==> src/rtl/fetch_pkg.sv <==
// fetch_pkg: shared types and constants for the instruction fetch stage.
//   PC_W          default word-address width of the program counter
//   INST_W        instruction word width
//   fetch_entry_t {pc, inst} pair as held in the fetch queue
package fetch_pkg;

  parameter int PC_W   = 12;
  localparam int INST_W = 32;

  typedef struct packed {
    logic [PC_W-1:0]   pc;
    logic [INST_W-1:0] inst;
  } fetch_entry_t;

endpackage

==> src/rtl/fetch_fifo.sv <==
// fetch_fifo: DEPTH-entry circular queue with a registered head.
// Ports:
//   clk, rst       clock, synchronous active-high reset
//   flush_i        empties the queue this edge; wins over push and pop
//   push_i         write push_data_i at the tail
//   push_data_i    entry to write
//   pop_i          drop the head entry (ignored when empty)
//   head_o         registered head entry; holds its last value when empty,
//                  zero after reset
//   count_o        number of occupied entries
module fetch_fifo #(
  parameter int W     = 44,
  parameter int DEPTH = 2,
  localparam int PW   = $clog2(DEPTH),
  localparam int CW   = PW + 1
) (
  input  logic          clk,
  input  logic          rst,
  input  logic          flush_i,
  input  logic          push_i,
  input  logic [W-1:0]  push_data_i,
  input  logic          pop_i,
  output logic [W-1:0]  head_o,
  output logic [CW-1:0] count_o
);

  logic [W-1:0]  mem_q [DEPTH];
  logic [PW-1:0] rd_ptr_q, rd_ptr_d;
  logic [PW-1:0] wr_ptr_q, wr_ptr_d;
  logic [PW-1:0] rd_next;
  logic [CW-1:0] count_q, count_d;
  logic [W-1:0]  head_q, head_d;
  logic          do_push;
  logic          do_pop;

  assign do_push = push_i && !flush_i;
  assign do_pop  = pop_i && !flush_i && (count_q != '0);
  assign rd_next = rd_ptr_q + PW'(1);

  // The head register is loaded with whatever entry becomes the head on
  // this edge, so it never changes while the queue is non-empty and
  // nothing is popped.
  always_comb begin
    rd_ptr_d = rd_ptr_q;
    wr_ptr_d = wr_ptr_q;
    count_d  = count_q;
    head_d   = head_q;
    if (flush_i) begin
      rd_ptr_d = '0;
      wr_ptr_d = '0;
      count_d  = '0;
    end else begin
      if (do_push) wr_ptr_d = wr_ptr_q + PW'(1);
      if (do_pop)  rd_ptr_d = rd_next;
      count_d = count_q + CW'(do_push) - CW'(do_pop);
      if (do_pop) begin
        if (count_q > CW'(1)) head_d = mem_q[rd_next];
        else if (do_push)     head_d = push_data_i;
      end else if ((count_q == '0) && do_push) begin
        head_d = push_data_i;
      end
    end
  end

  always_ff @(posedge clk) begin
    if (rst) begin
      rd_ptr_q <= '0;
      wr_ptr_q <= '0;
      count_q  <= '0;
      head_q   <= '0;
    end else begin
      rd_ptr_q <= rd_ptr_d;
      wr_ptr_q <= wr_ptr_d;
      count_q  <= count_d;
      head_q   <= head_d;
    end
  end

  // Storage needs no reset: an entry is only read after it was written.
  always_ff @(posedge clk) begin
    if (do_push) mem_q[wr_ptr_q] <= push_data_i;
  end

  assign head_o  = head_q;
  assign count_o = count_q;

endmodule

==> src/rtl/fetch_unit.sv <==
// fetch_unit: instruction fetch stage feeding the execute stage.
// Holds the PC, issues one word read per cycle to a synchronous-read
// instruction memory, queues returned words and hands them to execute.
// A redirect from execute flushes everything fetched or in flight and
// restarts fetch at the target.
// Ports:
//   clk, rst            clock, synchronous active-high reset
//   imem_en/imem_addr   read strobe and word address (= current PC)
//   imem_rdata          read data, valid the cycle after imem_en
//   inst_valid/inst_data/inst_pc  queue head offered to execute
//   ex_ready            execute takes the head this cycle
//   redirect_valid/redirect_pc    taken branch/jump target
//   perf_accept_cnt, perf_redirect_cnt  only when FETCH_PERF_CNT_EN is defined
// Handshake: an instruction transfers on a rising edge where inst_valid and
// ex_ready are both high; while inst_valid && !ex_ready the head (inst_data,
// inst_pc) is held stable. A redirect in the same cycle cancels the transfer.
// Optional feature macro: FETCH_PERF_CNT_EN (accept/redirect counters).
module fetch_unit #(
  parameter int              PC_W     = 12,
  parameter int              DEPTH    = 2,
  parameter logic [PC_W-1:0] RESET_PC = '0
) (
  input  logic            clk,
  input  logic            rst,
  output logic            imem_en,
  output logic [PC_W-1:0] imem_addr,
  input  logic [31:0]     imem_rdata,
  output logic            inst_valid,
  output logic [31:0]     inst_data,
  output logic [PC_W-1:0] inst_pc,
  input  logic            ex_ready,
  input  logic            redirect_valid,
  input  logic [PC_W-1:0] redirect_pc
`ifdef FETCH_PERF_CNT_EN
  ,
  output logic [31:0]     perf_accept_cnt,
  output logic [31:0]     perf_redirect_cnt
`endif
);

  import fetch_pkg::INST_W;

  localparam int CW = $clog2(DEPTH) + 1;
  localparam int EW = PC_W + INST_W;

  logic [PC_W-1:0] pc_q, pc_d;
  logic [PC_W-1:0] inflight_pc_q, inflight_pc_d;
  logic            inflight_q, inflight_d;
  logic            discard_q, discard_d;
  logic [CW-1:0]   count;
  logic [EW-1:0]   head;
  logic [CW:0]     occupancy;
  logic            pop;
  logic            push;
  logic            issue;

  assign inst_valid = (count != '0);
  assign pop        = inst_valid && ex_ready;

  // Credit check: queued entries plus the read in flight, minus the entry
  // leaving this cycle, must leave room for the word we are about to ask for.
  assign occupancy = {1'b0, count} + (CW+1)'(inflight_q) - (CW+1)'(pop);
  assign issue     = !rst && !redirect_valid && (occupancy < (CW+1)'(DEPTH));
  assign push      = inflight_q && !discard_q;

  assign imem_en   = issue;
  assign imem_addr = pc_q;

  always_comb begin
    pc_d          = pc_q;
    inflight_d    = issue;
    inflight_pc_d = inflight_pc_q;
    discard_d     = 1'b0;
    if (redirect_valid) begin
      pc_d      = redirect_pc;
      discard_d = inflight_q;
    end else if (issue) begin
      pc_d          = pc_q + PC_W'(1);
      inflight_pc_d = pc_q;
    end
  end

  always_ff @(posedge clk) begin
    if (rst) begin
      pc_q          <= RESET_PC;
      inflight_q    <= 1'b0;
      inflight_pc_q <= '0;
      discard_q     <= 1'b0;
    end else begin
      pc_q          <= pc_d;
      inflight_q    <= inflight_d;
      inflight_pc_q <= inflight_pc_d;
      discard_q     <= discard_d;
    end
  end

  // Redirect drives flush, which the queue gives priority over push/pop.
  fetch_fifo #(
    .W     (EW),
    .DEPTH (DEPTH)
  ) u_fifo (
    .clk         (clk),
    .rst         (rst),
    .flush_i     (redirect_valid),
    .push_i      (push),
    .push_data_i ({inflight_pc_q, imem_rdata}),
    .pop_i       (pop),
    .head_o      (head),
    .count_o     (count)
  );

  assign inst_pc   = head[EW-1:INST_W];
  assign inst_data = head[INST_W-1:0];

`ifdef FETCH_PERF_CNT_EN
  logic [31:0] accept_cnt_q;
  logic [31:0] redirect_cnt_q;

  // A pop cancelled by a simultaneous redirect is not an accept.
  always_ff @(posedge clk) begin
    if (rst) begin
      accept_cnt_q   <= '0;
      redirect_cnt_q <= '0;
    end else begin
      if (pop && !redirect_valid) accept_cnt_q <= accept_cnt_q + 32'd1;
      if (redirect_valid)         redirect_cnt_q <= redirect_cnt_q + 32'd1;
    end
  end

  assign perf_accept_cnt   = accept_cnt_q;
  assign perf_redirect_cnt = redirect_cnt_q;
`endif

endmodule

==> config.mk <==
export PLATFORM = ihp-sg13g2
export DESIGN_NAME = fetch_unit
export DESIGN_NICKNAME = d
export VERILOG_FILES = /design/src/rtl/fetch_pkg.sv /design/src/rtl/fetch_fifo.sv /design/src/rtl/fetch_unit.sv
export SDC_FILE = /design/constraint.sdc
export NUM_CORES = 1
export LEC_CHECK = 0
export ABC_CLOCK_PERIOD_IN_PS = 1300
export BUFFER_PORTS_ARGS = -buffer_cell sg13g2_buf_2
export CAP_MARGIN = 5
export CORE_ASPECT_RATIO = 1.75
export CORE_MARGIN = 20
export CORE_UTILIZATION = 26
export CTS_CLUSTER_SIZE = 4
export DETAILED_ROUTE_END_ITERATION = 10
export PLACE_DENSITY_LB_ADDON = 0.3
export SETUP_SLACK_MARGIN = 0.3
export SYNTH_ARGS = -nofsm -noshare
export SYNTH_HDL_FRONTEND = slang
export SYNTH_SLANG_ARGS = --single-unit
==> constraint.sdc <==
create_clock -name clk -period 1.3 [get_ports clk]
set_input_delay 0 -clock clk [delete_from_list [all_inputs] [get_ports clk]]
set_output_delay 0 -clock clk [all_outputs]
set_load 0.03 [all_outputs]
==> flow_metrics.env, run 1 <==
export IMPL_grt_max_degree=17
export IMPL_max_cap_violations=0
export IMPL_antenna_left=0
export IMPL_cts_made_buffers=49
export IMPL_drv_fanout=1
export IMPL_finalMaxSlewViolations=0
export IMPL_num_io_pins=106
export IMPL_regArea_mm2=0.00796
export IMPL_multi_input_comb_area_mm2=0.00600
export IMPL_path_class="flop to flop"
export IMPL_syn_cell_area_mm2=0.0148
export IMPL_htreeDepth=5
export IMPL_dr_wl_metal4_um=464
export IMPL_dp_hpwl_um=21700
export IMPL_wl_um=29800
export IMPL_grt_pass1_vias=6376
export IMPL_syn2layout_area_growth_pct=44.4
export IMPL_p_per_area_mw_per_mm2=744
export IMPL_instances_no_fill=1097
export IMPL_ctsLongestPathBuffers=3
export IMPL_insertedDiodeCount=0
export IMPL_metal2_length_um=17200
export IMPL_synth_simple_area_share_pct=9.32
export IMPL_clockRootBuffer="buf_16"
export IMPL_r2r_setup_slack_ns=0.08
export IMPL_cp_arrival_ns=1.38
export IMPL_power_leakage_nw=2340
export IMPL_die_y_um=356
export IMPL_skew_ns=0.00764
export IMPL_cts_hold_buf=47
export IMPL_final_area_mm2=0.0214
export IMPL_grt_usage_pct=5.22
export IMPL_status="finished with violations"
export IMPL_drc_errors=0
export IMPL_wl_per_cell_um=27.2
export IMPL_fin_nets=1144
export IMPL_yosysTopAreaCell="dfrbpq_1"
export IMPL_finalSetupViolations=0
export IMPL_yosysSeqAreaShare_pct=53.6
export IMPL_syn_avg_cell_area_um2=22.6
export IMPL_rsz0062_at_grt="true"
export IMPL_synth_top_area_share_pct=53.6
export IMPL_die_area_mm2=0.0783
export IMPL_post_synth_xor_area_fraction_pct=1.18
export IMPL_worst_slack_ns=0.0836
export IMPL_period_minus_slack_ns=1.22
export IMPL_setup_tns_ns=0
export IMPL_synthCells=655
export IMPL_via_per_inst=5.20
export IMPL_taps=0
export IMPL_cp_end_kind="flop"
export IMPL_port_buffers=105
export IMPL_fin_total_pwr_mw=15.9
export IMPL_place_inst=939
export IMPL_min_path_type="primary input to flop"
export IMPL_vias=5702
export IMPL_yosysMostFrequentCell="mux2_1"
export IMPL_synth_comb_area_leader="multiplexers"
export IMPL_drive_gt1_share_pct=33.8
export IMPL_clk_pin_slew_ns=0.02
export IMPL_synth_flop_cell="dfrbpq_1"
export IMPL_ys_top_cells_by_area="dfrbpq_1 54%, mux2_1 22%, a21oi_2 3.9%, nand2_1 3.8%, nand2_2 3.0%"
export IMPL_dieWidth_um=220
export IMPL_crit_path_max_fanout=3
export IMPL_violations="fanout limit"
export IMPL_hold_violations=0
export IMPL_cts_tree="built"
export IMPL_ir_worst_vdd_mv=6.21
export IMPL_yosysWarnings=1
export IMPL_wl_metal3_um=12200
export IMPL_grt_overflow_total=0
export IMPL_start_util_pct=26.5
export IMPL_gp_congestion=0.492
export IMPL_place_ws_ns=0.0896
export IMPL_fin_util_pct=38.3
export IMPL_worst_pin_slew_ns=0.300
export IMPL_muxShareOfSynthArea_pct=21.6
export IMPL_startpoint_type="flop"
export IMPL_synth_seq_cells=162
export IMPL_drt_first_iter_violations=178
export IMPL_antenna_found_initial=0
export IMPL_slew_headroom_pct=88.0
export IMPL_maxUsedRoutingLayer="Metal5"
export IMPL_grt_pass1_wl_um=45300
export IMPL_ys_types=36
export IMPL_finalCritPeriodShare_pct=93.6
export IMPL_cts_sinks=162
export IMPL_required_ns=1.46
export IMPL_clkLatencyLatePin_ns=0.29
export IMPL_drt_first_pass_iters=4
export IMPL_synth_compound_area_share_pct=7.26
export IMPL_final_fill_count=3436
export IMPL_place_area_mm2=0.0167
export IMPL_whs_ns=0.0207
export IMPL_synth_common_cells="176 x mux2_1, 162 x dfrbpq_1, 77 x nand2_1"
export IMPL_core_area_mm2=0.0558
export IMPL_max_freq_mhz=822
export IMPL_rows=82
==> registers in the layout, indices dropped and copies added, names as in the netlist, 2 cells and up <==
signal,count
u_fifo.head_o,44
inflight_pc_q,12
u_fifo.mem_q,88
imem_addr,12
u_fifo.count_o,2
==> placed cells by master, fill, tap and decap left out, types with 3 or more instances in the layout <==
| cell type | Yosys | final |
|---|---|---|
| mux2_1 | 176 | 176 |
| buf_8 | 14 | 29 |
| nand3_1 | 7 | 7 |
| xnor2_1 | 6 | 6 |
| inv_1 | 3 | 5 |
| nand4_1 | 5 | 5 |
| buf_2 | 6 | 119 |
| dlygate4sd3_1 | 0 | 47 |
| nor2_1 | 6 | 4 |
| dfrbpq_2 | 0 | 11 |
| nor2_2 | 1 | 3 |
| nand2_1 | 77 | 53 |
| dfrbpq_1 | 162 | 151 |
| xor2_1 | 6 | 6 |
| nand2_2 | 41 | 65 |
| o21ai_1 | 15 | 15 |
| buf_16 | 8 | 68 |
| buf_4 | 11 | 9 |
| tiehi | 1 | 162 |
| buf_1 | 11 | 57 |
| a21oi_2 | 40 | 55 |
| a21oi_1 | 34 | 19 |
==> routing by layer <==
layer | vias up | track usage (%)
Metal5 | - | 0
Metal4 | 2 | 0.0946
Metal2 | 2513 | 13.7
Metal1 | 3128 | -
Metal3 | 59 | 7.73
==> timing repair <==
action / 4_1_cts / 5_1_grt
resized for setup: 109 / 38
pin swaps: 40 / 21
endpoints found under the hold margin: 110 / 1
endpoints found under the setup margin: 142 / 157
setup buffers: 40 / 19
cloned: 0 / 0
==> worst paths after layout <==
check | start | endpoint | depth (start not counted)
worst max register to register | u_fifo.count_o[0]$_SDFF_PP0_ | inflight_pc_q[11]$_SDFFE_PP0P_ | 12
worst min-delay path | redirect_valid | u_fifo.count_o[1]$_SDFF_PP0_ | 4
worst max-delay path | u_fifo.count_o[0]$_SDFF_PP0_ | inflight_pc_q[11]$_SDFFE_PP0P_ | 12
worst min register to register | u_fifo.head_o[0]$_SDFFE_PP0P_ | u_fifo.head_o[0]$_SDFFE_PP0P_ | 2
==> power by group <==
group / internal, mW / total [mW] / switching (mW)
Combinational: 0.576 / 0.997 / 0.421
Sequential: 7.29 / 7.44 / 0.152
Clock: 5.47 / 7.46 / 1.99
==> worst max-delay path: stages, from the launching register on <==
cell	delay (ns)
dfrbpq_2	0.18
nor2b_2	0.12
nor2_2	0.05
o21ai_1	0.12
buf_1	0.10
buf_1	0.07
buf_1	0.06
buf_1	0.06
buf_1	0.06
buf_1	0.06
buf_2	0.08
nand2_2	0.05
a21oi_2	0.06
==> logic make-up (layout without fill, tap and decap cells) <==
kind of cell | after synthesis | in the layout
XOR/XNOR | 12 | 12
AO/OA/AOI/OAI | 93 | 93
AND/OR/NAND/NOR | 155 | 155
flip-flops | 162 | 162
multiplexers | 176 | 176
buffers and inverters | 56 | 337
other | 1 | 162
==> area by class of cell <==
class                      count  share of cell area [%]
sequential                   162                    37.3
multi-input combinational    436                    28.1
timing repair buffer         279                    18.4
clock buffer                  50                    10.4
tie                          162                    5.51
inverter                       6                   0.229
clock inverter                 2                  0.0510
Note: power is estimated with default switching activity, not from simulation.
==> run 2: changes to the inputs <==
CELL_PAD_IN_SITES_DETAIL_PLACEMENT = 1   (was not set)
CELL_PAD_IN_SITES_GLOBAL_PLACEMENT = 2   (was not set)
CORE_UTILIZATION = 42   (was 26)
==> flow_metrics.env, run 2 (synthesis results as in run 1) <==
export IMPL_final_cell_mix="176 x mux2_1, 162 x tiehi, 154 x dfrbpq_1, 120 x buf_2, 80 x nand2_2"
export IMPL_cts_sinks=162
export IMPL_fin_util_pct=61.9
export IMPL_syn2layout_area_growth_pct=43.3
export IMPL_grt_pass1_vias=6542
export IMPL_crit_chain="nand2_2 > buf_2 > nor2_2 > buf_2 > buf_8 > buf_8 > mux2_1 > nand2_2 > a21oi_2"
export IMPL_setup_tns_ns=0
export IMPL_min_path_type="primary input to flop"
export IMPL_hold_violations=0
export IMPL_crit_path_max_fanout=8
export IMPL_max_freq_mhz=863
export IMPL_gp_congestion=0.526
export IMPL_comb_power_share_pct=7.6
export IMPL_final_fill_count=2020
export IMPL_htreeDepth=5
export IMPL_cp_slowest_cell="dfrbpq_2"
export IMPL_place_area_mm2=0.0166
export IMPL_final_common_cell="mux2_1"
export IMPL_startpoint_type="flop"
export IMPL_start_util_pct=43.2
export IMPL_finalMaxSlewViolations=0
export IMPL_dieWidth_um=182
export IMPL_fin_nets=1170
export IMPL_clockRootBuffer="buf_8"
export IMPL_path_class="flop to flop"
export IMPL_ir_worst_vdd_mv=12.7
export IMPL_antenna_left=0
export IMPL_insertedDiodeCount=0
export IMPL_die_area_mm2=0.0524
export IMPL_cp_end_kind="flop"
export IMPL_vias=5946
export IMPL_p_clk_share_pct=38.7
export IMPL_slew_headroom_pct=89.3
export IMPL_dp_hpwl_um=21500
export IMPL_critPathBufInv=4
export IMPL_r2r_setup_slack_ns=0.14
export IMPL_rsz0062_at_grt="true"
export IMPL_clk_pin_slew_ns=0.03
export IMPL_antenna_found_initial=0
export IMPL_crit_family="buffers and inverters"
export IMPL_worst_pin_slew_ns=0.267
export IMPL_grt_max_degree=17
export IMPL_finalCritPeriodShare_pct=89.2
export IMPL_crit_path_end="u_fifo.head_o[12]$_SDFFE_PP0P_"
export IMPL_status="finished with violations"
export IMPL_required_ns=1.55
export IMPL_cp_arrival_ns=1.41
export IMPL_crit_reg2reg_capture="u_fifo.head_o[12]$_SDFFE_PP0P_"
export IMPL_drv_fanout=1
export IMPL_die_y_um=288
export IMPL_crit_path_max_incr_delay_ns=0.21
export IMPL_r2r_start="u_fifo.count_o[1]$_SDFF_PP0_"
export IMPL_grt_overflow_total=0
export IMPL_via_per_inst=5.29
export IMPL_ctsLongestPathBuffers=3
export IMPL_clkLatencyLatePin_ns=0.38
export IMPL_cts_made_buffers=49
export IMPL_core_area_mm2=0.0343
export IMPL_taps=0
export IMPL_power_frac_seq_pct=53.7
export IMPL_cp_depth=9
export IMPL_p_per_area_mw_per_mm2=653
export IMPL_finalSetupViolations=0
export IMPL_regArea_mm2=0.00795
export IMPL_swShare_pct=16.8
export IMPL_wl_per_cell_um=28.4
export IMPL_cts_tree="built"
export IMPL_num_io_pins=106
export IMPL_power_internal_mw=11.5
export IMPL_multi_input_comb_area_mm2=0.00609
export IMPL_rows=64
export IMPL_drt_first_pass_iters=4
export IMPL_drc_errors=0
export IMPL_net_switching_power_mw=2.32
export IMPL_skew_ns=0.00994
export IMPL_reg2regPathDepth=9
export IMPL_port_buffers=105
export IMPL_violations="fanout limit"
export IMPL_wl_um=31900
export IMPL_max_cap_violations=0
export IMPL_drt_first_iter_violations=246
export IMPL_largest_register="u_fifo.mem_q"
export IMPL_grt_pass1_wl_um=47200
export IMPL_period_minus_slack_ns=1.16
export IMPL_crit_start="u_fifo.count_o[1]$_SDFF_PP0_"
export IMPL_power_leakage_nw=908
export IMPL_final_area_mm2=0.0212
export IMPL_largest_register_ffs=88
export IMPL_grt_usage_pct=7.85
export IMPL_drive_gt1_share_pct=35.7
run 2: cell types whose count changed in the layout (fill, tap and decap cells not counted), moves of 2 or more:
cell,before,now
a21oi_2,55,59
inv_4,0,2
buf_8,29,78
nand2_1,53,38
buf_1,57,70
dfrbpq_1,151,154
buf_4,9,2
nand2_2,65,80
dfrbpq_2,11,8
buf_16,68,37
a21oi_1,19,15
run 2: power by group through the flow:
stage                     sequential, mW  clock, mW  combinational, mW
final                               7.43       5.36               1.06
after global routing                7.46       5.67               1.14
after CTS                           7.43       5.41              0.980
after detailed placement            7.48          0              0.768
after global placement              7.46          0              0.747
after floorplan                     7.48          0              0.553
run 2: worst min-delay path by stage:
stage / from / to / slack, ns / cells past startpoint
after floorplan: imem_rdata[10] / u_fifo.mem_q[1][10]$_DFFE_PP_ / 0.13 / 1
after CTS: ex_ready / imem_addr[0]$_SDFFE_PP0P_ / 0.05 / 6
after global placement: redirect_pc[10] / imem_addr[10]$_SDFFE_PP0P_ / 0.20 / 3
after detailed placement: redirect_pc[3] / imem_addr[3]$_SDFFE_PP0P_ / 0.21 / 3
after global routing: ex_ready / u_fifo.count_o[1]$_SDFF_PP0_ / 0.12 / 5
final: ex_ready / u_fifo.count_o[1]$_SDFF_PP0_ / 0.13 / 5
run 2: layout make-up:
type	count	share of cell area (%)
Multi-Input combinational cell	436	28.7
Sequential cell	162	37.5
Clock inverter	2	0.0514
Clock buffer	50	7.13
Tie cell	162	5.55
Inverter	6	0.214
Timing Repair Buffer	305	20.8
run 2: metrics by stage:
step	std cells	worst slack, ns	power, mW	hold WS, ns
2_1_floorplan	816	0.223	8.03	0.129
3_3_place_gp	939	0.117	8.21	0.199
3_5_place_dp	939	0.0185	8.25	0.211
4_1_cts	1096	0.195	13.8	0.0488
5_1_grt	1123	0.0790	14.3	0.120
6_report	1123	0.141	13.9	0.127
run 2: worst register-to-register path: cells and delay by family (launching register included):
kind / cells / stage delay, ns
buf+inv: 4 / 0.37
compound gates: 1 / 0.05
flops: 1 / 0.21
simple gates: 3 / 0.22
mux: 1 / 0.17
run 2: repair_timing:
item / CTS / global route
pin swaps: 60 / 25
hold endpoints to repair: 110 / 0
endpoints found under the setup margin: 144 / 158
setup buffers: 57 / 27
gates resized for setup: 133 / 69
hold buffers: 48 / 0
run 2: routing by layer:
layer | global-route usage [%] | vias to the layer above | wire, um
Metal1 | - | 3172 | -
Metal2 | 21.5 | 2729 | 19600
Metal3 | 11.0 | 45 | 12100
Metal4 | 0.0505 | 0 | 223
Metal5 | 0 | - | 0
==> run 3: changes to the inputs <==
CORE_MARGIN = not set   (was 20)
==> flow_metrics.env, run 3 (synthesis results as in run 1) <==
export IMPL_worst_slack_ns=0.143
export IMPL_wl_per_cell_um=28.0
export IMPL_drc_errors=0
export IMPL_final_cell_mix="176 x mux2_1, 162 x tiehi, 151 x dfrbpq_1, 133 x buf_2, 72 x nand2_2"
export IMPL_hold_start="ex_ready"
export IMPL_slew_headroom_pct=89.6
export IMPL_violations="fanout limit"
export IMPL_hold_violations=0
export IMPL_place_ws_ns=0.0420
export IMPL_finalCritPeriodShare_pct=89.0
export IMPL_insertedDiodeCount=0
export IMPL_skew_ns=0.00800
export IMPL_final_area_mm2=0.0211
export IMPL_power_leakage_nw=946
export IMPL_dp_hpwl_um=20700
export IMPL_taps=0
export IMPL_die_area_mm2=0.0501
export IMPL_grt_pass1_wl_um=47100
export IMPL_cp_end_kind="flop"
export IMPL_cts_sinks=162
export IMPL_port_buffers=105
export IMPL_drive_gt1_share_pct=35.9
export IMPL_num_io_pins=106
export IMPL_required_ns=1.54
export IMPL_antenna_left=0
export IMPL_place_area_mm2=0.0167
export IMPL_largest_register="u_fifo.mem_q"
export IMPL_setup_tns_ns=0
export IMPL_vias=5970
export IMPL_start_util_pct=42.5
export IMPL_grt_overflow_total=0
export IMPL_grt_max_degree=17
export IMPL_clockRootBuffer="buf_8"
export IMPL_fin_nets=1164
export IMPL_largest_register_ffs=88
export IMPL_status="finished with violations"
export IMPL_drt_first_iter_violations=268
export IMPL_cts_made_buffers=49
export IMPL_core_area_mm2=0.0348
export IMPL_crit_path_max_fanout=3
export IMPL_via_per_inst=5.34
export IMPL_fin_total_pwr_mw=13.9
export IMPL_startpoint_type="flop"
export IMPL_ir_worst_vdd_mv=8.53
export IMPL_cts_tree="built"
export IMPL_dieWidth_um=177
export IMPL_antenna_found_initial=0
export IMPL_die_y_um=283
export IMPL_htreeDepth=5
export IMPL_rows=65
export IMPL_max_freq_mhz=864
export IMPL_grt_usage_pct=8.19
export IMPL_path_class="flop to flop"
export IMPL_r2r_start="u_fifo.count_o[0]$_SDFF_PP0_"
export IMPL_rsz0062_at_grt="true"
export IMPL_max_cap_violations=0
export IMPL_worst_pin_slew_ns=0.261
export IMPL_gp_congestion=0.515
export IMPL_crit_start="u_fifo.count_o[0]$_SDFF_PP0_"
export IMPL_finalMaxSlewViolations=0
export IMPL_clkLatencyLatePin_ns=0.37
export IMPL_wl_um=31300
export IMPL_drt_first_pass_iters=4
export IMPL_ctsLongestPathBuffers=3
export IMPL_fin_util_pct=60.8
export IMPL_period_minus_slack_ns=1.16
export IMPL_final_common_cell="mux2_1"
export IMPL_finalSetupViolations=0
export IMPL_drv_fanout=1
export IMPL_cp_arrival_ns=1.40
export IMPL_clk_pin_slew_ns=0.03
export IMPL_p_per_area_mw_per_mm2=655
export IMPL_grt_pass1_vias=6618
export IMPL_syn2layout_area_growth_pct=42.9
export IMPL_min_path_type="primary input to flop"
## run 3: cell types whose count changed in the layout (fill, tap and decap cells not counted), moves of 5 or more
cell,delta
nand2_1,+8
buf_2,+13
nand2_2,-8
buf_1,-16
buf_8,-10
a21oi_1,+5
a21oi_2,-5
## run 3: per-stage QoR
step / instances / hold slack [ns]
after detailed placement: 940 / 0.204
after CTS: 1097 / 0.0980
after global placement: 940 / 0.200
after floorplan: 816 / 0.129
after global routing: 1117 / 0.173
final: 1117 / 0.185
## run 3: cell type report
type	count	area [um^2]
Fill cell	2058	13600
Sequential cell	162	7960
Multi-Input combinational cell	436	6030
Timing Repair Buffer	299	4410
Clock buffer	50	1510
Tie cell	162	1180
Inverter	6	47.2
Clock inverter	2	10.9
## run 3: routing by layer
metal	up-vias	global-route usage, %	routed length, um
Metal3	80	11.1	11400
Metal5	-	0	0
Metal1	3158	-	-
Metal4	0	0.0617	640
Metal2	2732	22.8	19300
## run 3: path summary, 6_finish.rpt
kind,depth (start not counted),slack [ns],endpoint
setup / recovery,9,0.14,inflight_pc_q[9]$_SDFFE_PP0P_
hold / removal,6,0.18,u_fifo.head_o[1]$_SDFFE_PP0P_
setup reg to reg,9,0.14,inflight_pc_q[9]$_SDFFE_PP0P_
hold reg to reg,2,0.29,u_fifo.head_o[10]$_SDFFE_PP0P_
## run 3: repair_timing
action                     4_1_cts  5_1_grt
setup endpoints to repair      149      161
pin swaps                       44       28
setup buffers                   56       20
gates resized for setup        144       58
hold endpoints to repair       113        0
hold buffers                    49        0
## run 3: power by group
| group | switching, mW | internal, mW |
|---|---|---|
| sequential | 0.157 | 7.28 |
| combinational | 0.459 | 0.597 |
| clock | 1.71 | 3.66 |
| total | 2.32 | 11.5 |
## run 3: critical path: stages (launching register included)
cell	delay [ns]
dfrbpq_2	0.20
nor2b_2	0.13
nor2_2	0.06
o21ai_1	0.13
buf_2	0.14
buf_1	0.10
buf_8	0.08
buf_8	0.07
nand2_2	0.06
a21oi_2	0.07
